==> src/rtl/display_scan.sv <==
// ============================================================================
//  Module   : display_scan
//  Brief    : 4-digit multiplexed 7-segment scanner with per-slot anti-ghost blanking,
//             a per-frame snapshot of the input, and optional blink (macro DISPLAY_BLINK_EN).
//  Revision : 1.0 - initial release
// ============================================================================
`default_nettype none

module display_scan #(
   parameter int DIV_SCAN     = 25000,
   parameter int BLANK_CYCLES = 500,
   parameter int BLINK_FRAMES = 256
) (
   input  logic        clk,
   input  logic        rst_n,
   input  logic [27:0] display_in,
   input  logic        blink,
   output logic [3:0]  an,
   output logic [6:0]  seg,
   output logic        frame_done
);

   localparam int CW = (DIV_SCAN > 1) ? $clog2(DIV_SCAN) : 1;
   localparam int BW = (BLANK_CYCLES > 1) ? $clog2(BLANK_CYCLES) : 1;
   localparam logic [CW-1:0] c_DIV_LAST   = CW'(DIV_SCAN - 1);
   localparam logic [BW-1:0] c_BLANK_LAST = BW'(BLANK_CYCLES - 1);

   typedef enum logic {ST_BLANK = 1'b0, ST_SHOW = 1'b1} state_t;

   state_t          r_state;
   logic [CW-1:0]   r_cnt;
   logic [BW-1:0]   r_bcnt;
   logic [1:0]      r_idx;
   logic [27:0]     r_snap;
   logic            r_armed;
   logic [3:0]      r_an;
   logic [6:0]      r_seg;
   logic            r_frame_done;

   logic            w_tick;
   logic            w_wrap;
   logic            w_vis_nxt;
   logic [1:0]      w_sel_idx;
   logic [27:0]     w_sel_pat;
   logic [6:0]      w_pat;
   logic [3:0]      w_an_show;
   logic [6:0]      w_seg_show;

   assign w_tick = (r_cnt == c_DIV_LAST);
   assign w_wrap = w_tick && (r_idx == 2'd3);

`ifdef DISPLAY_BLINK_EN
   localparam int FW = $clog2(BLINK_FRAMES + 1);
   localparam logic [FW-1:0] c_BF = FW'(BLINK_FRAMES);

   logic [FW-1:0] r_fcnt;
   logic          r_vis;
   logic [FW-1:0] w_fcnt_nxt;

   // r_fcnt counts frames started under blink; the phase flips when a new frame would exceed BLINK_FRAMES
   assign w_fcnt_nxt = (r_fcnt == c_BF) ? FW'(1) : r_fcnt + FW'(1);
   assign w_vis_nxt  = !blink ? 1'b1 :
                       (w_wrap && (r_fcnt == c_BF)) ? ~r_vis : r_vis;

   always_ff @(posedge clk) begin
      if (!rst_n || !blink) begin
         r_fcnt <= '0;
         r_vis  <= 1'b1;
      end else if (w_wrap) begin
         r_fcnt <= w_fcnt_nxt;
         r_vis  <= w_vis_nxt;
      end
   end
`else
   logic w_unused_blink;
   assign w_unused_blink = blink;
   assign w_vis_nxt      = 1'b1;
`endif

   // Digit that will be visible after this edge: the incoming slot on a tick, else the current one
   assign w_sel_idx = w_tick ? (r_idx + 2'd1) : r_idx;
   assign w_sel_pat = w_wrap ? display_in : r_snap;

   always_comb begin
      w_pat = 7'h00;
      case (w_sel_idx)
         2'd0: w_pat = w_sel_pat[6:0];
         2'd1: w_pat = w_sel_pat[13:7];
         2'd2: w_pat = w_sel_pat[20:14];
         2'd3: w_pat = w_sel_pat[27:21];
         default: w_pat = 7'h00;
      endcase
   end

   assign w_an_show  = w_vis_nxt ? ~(4'b0001 << w_sel_idx) : 4'b1111;
   assign w_seg_show = w_vis_nxt ? ~w_pat : 7'h7F;

   always_ff @(posedge clk) begin
      if (!rst_n) begin
         r_cnt        <= '0;
         r_idx        <= 2'd3;
         r_state      <= ST_BLANK;
         r_bcnt       <= '0;
         r_snap       <= '0;
         r_armed      <= 1'b0;
         r_an         <= 4'b1111;
         r_seg        <= 7'h7F;
         r_frame_done <= 1'b0;
      end else begin
         r_frame_done <= w_wrap;
         if (w_tick) begin
            r_cnt   <= '0;
            r_idx   <= r_idx + 2'd1;
            r_armed <= 1'b1;
            if (w_wrap) begin
               r_snap <= display_in;
            end
            if (BLANK_CYCLES == 0) begin
               r_state <= ST_SHOW;
               r_an    <= w_an_show;
               r_seg   <= w_seg_show;
            end else begin
               r_state <= ST_BLANK;
               r_bcnt  <= '0;
               r_an    <= 4'b1111;
               r_seg   <= 7'h7F;
            end
         end else begin
            r_cnt <= r_cnt + CW'(1);
            case (r_state)
               ST_BLANK: begin
                  // Stay dark after reset until the first tick selects digit 0
                  if (r_armed && (r_bcnt == c_BLANK_LAST)) begin
                     r_state <= ST_SHOW;
                     r_an    <= w_an_show;
                     r_seg   <= w_seg_show;
                  end else begin
                     r_bcnt  <= r_bcnt + BW'(1);
                  end
               end
               ST_SHOW: begin
                  r_an  <= w_an_show;
                  r_seg <= w_seg_show;
               end
            endcase
         end
      end
   end

   assign an         = r_an;
   assign seg        = r_seg;
   assign frame_done = r_frame_done;

endmodule

`default_nettype wire

==> config.mk <==
export PLATFORM = ihp-sg13g2
export DESIGN_NAME = display_scan
export DESIGN_NICKNAME = d
export VERILOG_FILES = /design/src/rtl/display_scan.sv
export SDC_FILE = /design/constraint.sdc
export NUM_CORES = 1
export LEC_CHECK = 0
export BUFFER_PORTS_ARGS = -buffer_cell sg13g2_buf_2
export CAP_MARGIN = 30
export CELL_PAD_IN_SITES_DETAIL_PLACEMENT = 1
export CELL_PAD_IN_SITES_GLOBAL_PLACEMENT = 1
export CORE_MARGIN = 22
export CORE_UTILIZATION = 47
export CTS_BUF_LIST = sg13g2_buf_4 sg13g2_buf_8 sg13g2_buf_16
export CTS_CLUSTER_SIZE = 8
export DETAILED_ROUTE_END_ITERATION = 6
export PLACE_DENSITY_LB_ADDON = 0.1
export SYNTH_ARGS = -nofsm -noshare
export SYNTH_HDL_FRONTEND = slang
export SYNTH_SLANG_ARGS = --single-unit
==> constraint.sdc <==
create_clock -name clk -period 1.4 [get_ports clk]
set_input_delay 0.28 -clock clk [delete_from_list [all_inputs] [get_ports clk]]
set_output_delay 0.28 -clock clk [all_outputs]
set_load 0.05 [all_outputs]
==> flow_summary_export.csv, run 1 <==
group,metric,value,unit
final_layout,n_fill_cell,921,
clock_network,cts_root_buf,"buf_4",
timing,maxSlewViolCount,0,
timing,drv_fanout,1,
clock_network,path_clk_slew,0.04,ns
hold_path,hp-start,"display_in[3]",
hold_path,hold_depth,3,
synthesis,ys.flop_type,"dfrbpq_1",
floorplanning,die_width,163,um
setup_path,r2r-start,"r_cnt[1]",
timing,hold_violations,0,
detailed_routing,vias,3111,
setup_path,worstReg2RegEnd,"r_snap[0]",
outcome,violations,"fanout limit",
final_layout,ff_latch_area,3350,um^2
detailed_routing,wl_metal2,7860,um
grt,grt_max_degree,17,
final_layout,area_growth,29.6,%
setup_path,rr_worst_depth,7,
clock_network,h-tree-depth,4,
clock_network,cts_tree,"done",
setup_path,cp-end-kind,"flop",
synthesis,synth_xor_area_frac,0.0501,
final_layout,drive_above_1_share,0.159,
grt,grt_first_pass_wirelength,21300,um
synthesis,synth-simple-area-share,0.243,
final_layout,stdcell_count,567,
floorplanning,rows,31,
synthesis,synth_warnings,1,
floorplanning,die-area,26600,um^2
detailed_routing,dr.pass1.iters,4,
detailed_routing,wl_metal3,5550,um
placed_design,dp.cells,522,
synthesis,synthTopCellsByArea,"dfrbpq_1 50%, mux2_1 7.6%, and2_1 5.2%",
detailed_routing,drtIter0Drc,199,
synthesis,synth_top_cell_by_area,"dfrbpq_1",
power,finalPower,5.18,mW
detailed_routing,drt-wirelength-per-cell,24.2,um
clock_network,cts.sinks,68,
floorplanning,ios,43,
power,powerDensity,600,nW/um^2
floorplanning,taps,0,
power,ir_drop,15.7,mV
hold_path,hold_class,"in -> reg",
floorplanning,start_util,0.480,
timing,period_needed,1.31,ns
synthesis,synth_cells,397,
synthesis,yosysTopAreaCellShare,0.500,
synthesis,ys_ff_latch,68,
placed_design,port_buffers,41,
timing,slew-limit-headroom,0.848,
power,p_leak,322,nW
flow_run,max_cap_violations,0,
timing,fmax,762,MHz
setup_path,cp_max_fo,7,
floorplanning,core_area,13900,um^2
setup_path,setup.worst_path.class,"reg -> reg",
hold_path,hold_end,"r_snap[3]",
final_layout,diodes,0,
timing,period_share,0.938,
grt,grt_overflow,0,
synthesis,yosysUniqueCellTypes,31,
grt,track_usage,0.0724,
grt,antenna_found_initial,0,
final_layout,final_core_util,0.622,
detailed_routing,drtAntennaViolNets,0,
synthesis,syn_area,6660,um^2
timing,setup_violations,0,
setup_path,critPathArrivalTime,1.64,ns
setup_path,r2r_setup_slack,0.09,ns
synthesis,synth_comb_area_leader,"simple AND/OR/NAND/NOR gates",
synthesis,synth-compound-area-share,0.0741,
synthesis,synth.area.mux_share,0.0763,
timing,clock_skew,0.00762,ns
final_layout,nets,588,
placed_design,place.gp.congestion,0.503,
detailed_routing,wl_metal4,330,um
clock_network,cts_made_buffers,17,
clock_network,clock_path_buffers,2,
floorplanning,dieHeight,163,um
detailed_routing,drc,0,
grt,grt_pass1_vias,3272,
outcome,outcome,"complete, but fails checks",
detailed_routing,vias_per_cell,5.49,
placed_design,dp.final_hpwl,9880,um
setup_path,worst_setup_path_start_kind,"flop",
synthesis,avgSynthCellArea,16.8,um^2
detailed_routing,totalWireLength,13700,um
clock_network,clock_latency,0.46,ns
final_layout,multiInputGateArea,2970,um^2
timing,rsz0062_at_grt,"yes",
timing,worst_slew_pin_slew,0.382,ns
synthesis,yosysSeqAreaShare,0.500,
setup_path,cp_data_required_time,1.73,ns
## critical path: stages (launching register included)
cell and delay (ns):
dfrbpq_2 0.20, and3_2 0.17, and3_1 0.16, buf_2 0.15
buf_1 0.13, nand4_1 0.16, buf_1 0.11, a21oi_1 0.09
## stage by stage
step	setup TNS [ns]	instance area, um^2	hold slack [ns]	worst slack, ns
6_report	0	8640	0.0266	0.0874
5_1_grt	-0.0453	8640	0.00890	-0.0134
4_1_cts	0	8460	0.000624	0.00630
3_5_place_dp	0	7630	0.293	0.0349
3_3_place_gp	0	7630	0.281	0.108
2_1_floorplan	0	7150	0.267	0.226
## flip-flops by register name, indices dropped and copies added (netlist names)
register,count
an,4
r_state,1
seg,7
r_idx,2
r_bcnt,9
r_cnt,15
r_armed,1
r_snap,28
frame_done,1
## cell usage after synthesis (2+ instances only)
cell,number
nand3b_1,2
nor4_1,3
nand2_1,25
or2_1,2
buf_8,3
nor2_1,35
nor3_1,18
xor2_1,7
buf_2,6
mux2_1,28
a21oi_1,19
dfrbpq_1,68
inv_1,15
a21o_1,2
and2_1,38
buf_1,20
and3_1,3
nand4_1,24
xnor2_1,16
and4_1,4
nor2_2,2
o21ai_1,31
nand3_1,18
## layout make-up
cell class	instances	share of cell area
multi-input cells	283	0.344
tie cells	68	0.0571
flip-flops and latches	68	0.387
repair buffers	104	0.109
inverters	15	0.00945
clock inverters	12	0.00756
clock buffers	17	0.0857
## per-layer routing
layer   vias to the layer above  GRT usage  part of all wire
Metal3                       63      0.102              0.40
Metal5                        -          0                 0
Metal4                        0   0.000520             0.024
Metal1                     1673          -                 -
Metal2                     1375      0.199              0.57
## where the power goes
| group | switching, mW | internal, mW | total, mW |
|---|---|---|---|
| Sequential | 0.00806 | 2.59 | 2.60 |
| Clock | 0.716 | 1.77 | 2.49 |
| Combinational | 0.0593 | 0.0395 | 0.0989 |
| Total | 0.783 | 4.40 | 5.18 |
## how the worst max path moves through the flow
stage                  start         end  slack (ns)  cells past startpoint
floorplan           r_cnt[5]  r_snap[19]        0.23                      8
global placement    r_cnt[5]  r_snap[21]        0.11                      7
detailed placement  r_cnt[5]      seg[0]        0.03                      7
CTS                 r_cnt[0]      seg[3]       0.006                      7
global route        r_cnt[7]      seg[3]       -0.01                      7
finish              r_cnt[1]   r_snap[0]        0.09                      7
## placed cells by master, fill, tap and decap left out, types with 2 or more instances in the layout
master         synthesis  layout
nor4_1                 3       3
a21o_1                 2       2
nand3_1               18      18
and2_2                 1       2
mux2_1                28      28
dfrbpq_1              68      60
nor2_2                 2       4
xor2_1                 7       7
inv_1                 15      27
and2_1                38      37
o21ai_1               31      31
nor3_1                18      18
nor2_1                35      33
dfrbpq_2               0       8
buf_2                  6      46
xnor2_1               16      16
nand4_1               24      24
nand2_1               25      25
tiehi                  1      68
buf_4                  1       9
a21oi_1               19      19
dlygate4sd3_1          0       3
buf_1                 20      46
and4_1                 4       3
nand3b_1               2       2
and3_1                 3       3
buf_16                 0      16
## timing repair
action / CTS / global route
hold endpoints to repair: 1 / 2
resized for setup: 0 / 19
hold buffers: 1 / 2
setup endpoints to repair: 0 / 27
setup buffers: 0 / 13
## cells by family (layout without fill, tap and decap cells)
| family | count (synthesis) | after routing |
|---|---|---|
| other cells | 1 | 68 |
| buf+inv | 45 | 148 |
| compound gates | 53 | 53 |
| mux | 28 | 28 |
| xor+xnor | 23 | 23 |
| simple gates | 179 | 179 |
| flops | 68 | 68 |
(Power assumes the default switching activity.)
==> run 2: changes to the inputs <==
==> constraint.sdc (replaced) <==
create_clock -name clk -period 1.5 [get_ports clk]
set_input_delay 0.3 -clock clk [delete_from_list [all_inputs] [get_ports clk]]
set_output_delay 0.3 -clock clk [all_outputs]
set_load 0.05 [all_outputs]
==> flow_summary_export.csv, run 2 (synthesis gave the netlist of run 1 again) <==
group,metric,value,unit
clock_network,cts_made_buffers,17,
floorplanning,die_width,163,um
timing,hold_violations,0,
power,ir_drop,5.17,mV
power,power_frac_comb,0.018,
power,p_switching,0.723,mW
timing,timing.setup.tns,0,ns
floorplanning,rows,31,
outcome,outcome,"complete, but fails checks",
setup_path,crit_chain,"nor2b_2 -> and4_1 -> buf_1 -> buf_1 -> and4_1 -> nor4_1 -> a21o_1",
setup_path,r2r_setup_slack,0.05,ns
detailed_routing,vias_per_cell,5.56,
timing,period_share,0.967,
power,p_int,4.10,mW
setup_path,setup.worst_path.class,"reg -> reg",
placed_design,dp.cells,520,
floorplanning,dieHeight,163,um
final_layout,drive_above_1_share,0.145,
setup_path,crit_cells,7,
clock_network,clock_path_buffers,2,
clock_network,cts.sinks,68,
hold_path,hold_class,"in -> reg",
grt,grt_overflow,0,
placed_design,dp.final_hpwl,9840,um
setup_path,crit_family,"simple AND/OR/NAND/NOR gates",
power,powerDensity,571,nW/um^2
setup_path,worst_setup_path_start_kind,"flop",
placed_design,dpl-instance-area,7590,um^2
detailed_routing,totalWireLength,13400,um
detailed_routing,wl_metal2,7490,um
setup_path,cp.buffers_inverters,2,
floorplanning,taps,0,
timing,fmax,689,MHz
timing,period_needed,1.45,ns
grt,grt_pass1_vias,3316,
setup_path,cp-end-kind,"flop",
grt,track_usage,0.0711,
floorplanning,ios,43,
power,clkPwrFrac,0.480,
grt,antenna_found_initial,0,
grt,grt_max_degree,17,
final_layout,n_fill_cell,924,
final_layout,postLayoutCellArea,8440,um^2
setup_path,worstReg2RegEnd,"seg[5]",
final_layout,stdcell_count,551,
detailed_routing,drt-wirelength-per-cell,24.3,um
final_layout,top_register,"r_snap",
clock_network,cts_root_buf,"buf_4",
clock_network,h-tree-depth,4,
clock_network,path_clk_slew,0.04,ns
timing,drv_fanout,1,
timing,worst_slew_pin_slew,0.327,ns
setup_path,critPathArrivalTime,1.79,ns
clock_network,cts_tree,"done",
timing,clock_skew,0.00460,ns
power,swShare,0.150,
detailed_routing,drc,0,
placed_design,dp_slack,0.104,ns
setup_path,r2r-start,"r_cnt[5]",
final_layout,biggestRegsByFlops,"r_snap: 28 flops, r_cnt: 15 flops, r_bcnt: 9 flops",
timing,layout_setup_ws,0.0492,ns
setup_path,startpoint,"r_cnt[5]",
outcome,violations,"fanout limit",
power,p_leak,333,nW
final_layout,largest_reg_flops,28,
timing,maxSlewViolCount,0,
final_layout,diodes,0,
detailed_routing,drtAntennaViolNets,0,
floorplanning,start_util,0.480,
final_layout,nets,572,
setup_path,crit_end,"seg[5]",
detailed_routing,dr.pass1.iters,4,
final_layout,area_growth,26.7,%
placed_design,place.gp.congestion,0.506,
timing,slew-limit-headroom,0.869,
setup_path,rr_worst_depth,7,
floorplanning,core_area,13900,um^2
flow_run,max_cap_violations,0,
setup_path,critPathSlowestCell,"dfrbpq_1",
clock_network,postCtsHoldBufs,0,
grt,grt_first_pass_wirelength,21100,um
setup_path,cp_max_fo,8,
setup_path,cp_data_required_time,1.84,ns
clock_network,clock_latency,0.46,ns
power,power_frac_seq,0.502,
detailed_routing,drtIter0Drc,165,
detailed_routing,vias,3064,
power,finalPower,4.82,mW
placed_design,port_buffers,41,
setup_path,critPathMaxStageDelay,0.22,ns
timing,rsz0062_at_grt,"yes",
detailed_routing,top_layer,"Metal4",
final_layout,final_common_cell,"tiehi",
floorplanning,die-area,26600,um^2
detailed_routing,wl_metal3,5430,um
timing,setup_violations,0,
final_layout,layout_common_cells,"68 x tiehi, 67 x dfrbpq_1, 51 x buf_2",
detailed_routing,wl_metal4,469,um
## run 2: cell count changes in the layout (fill, tap and decap cells not counted), sizes merged
cell,change
dlygate4sd3,-3
buf,-13
## run 2: worst min-delay path by stage
stage / start / endpoint / slack (ns) / cells past startpoint
after floorplan: r_armed / r_armed / 0.27 / 2
after global placement: r_snap[1] / r_snap[1] / 0.28 / 2
after detailed placement: r_snap[3] / r_snap[3] / 0.29 / 2
after CTS: display_in[3] / r_snap[3] / 0.02 / 3
after global routing: display_in[2] / r_snap[2] / 0.02 / 3
final: display_in[2] / r_snap[2] / 0.04 / 3
## run 2: cell type report
cell class | instances | area [um^2] | area share
clock buffers | 17 | 740 | 0.0877
clock inverters | 12 | 65.3 | 0.00774
inverters | 15 | 81.6 | 0.00968
multi-input cells | 283 | 2960 | 0.351
flip-flops and latches | 68 | 3330 | 0.395
tie cells | 68 | 494 | 0.0585
repair buffers | 88 | 760 | 0.0901
## run 2: layer usage
metal | vias to the layer above | global-route usage
Metal1 | 1648 | -
Metal2 | 1337 | 0.190
Metal3 | 79 | 0.105
Metal4 | 0 | 0
Metal5 | - | 0
## run 2: repair_timing
item                       in CTS  in global routing
setup buffers                   0                  2
hold endpoints to repair        0                  0
setup endpoints to repair       0                 26
resized for setup               0                  8
## run 2: worst register-to-register path: stages, from the launching register on
cell,delay (ns)
dfrbpq_1,0.22
nor2b_2,0.16
and4_1,0.19
buf_1,0.18
buf_1,0.22
and4_1,0.20
nor4_1,0.05
a21o_1,0.12
## run 2: metrics by stage
stage          hold slack, ns   util
6_report               0.0359  0.607
5_1_grt                0.0167  0.607
4_1_cts                0.0213  0.605
3_5_place_dp            0.293  0.547
3_3_place_gp            0.281  0.547
2_1_floorplan           0.267      -
## run 2: power groups by stage
| stage | clock, mW | combinational [mW] | sequential [mW] |
|---|---|---|---|
| floorplan | 0 | 0.0423 | 2.44 |
| global placement | 0 | 0.0793 | 2.45 |
| detailed placement | 0 | 0.0803 | 2.45 |
| CTS | 2.35 | 0.0817 | 2.42 |
| global route | 2.43 | 0.0978 | 2.42 |
| finish | 2.31 | 0.0852 | 2.42 |
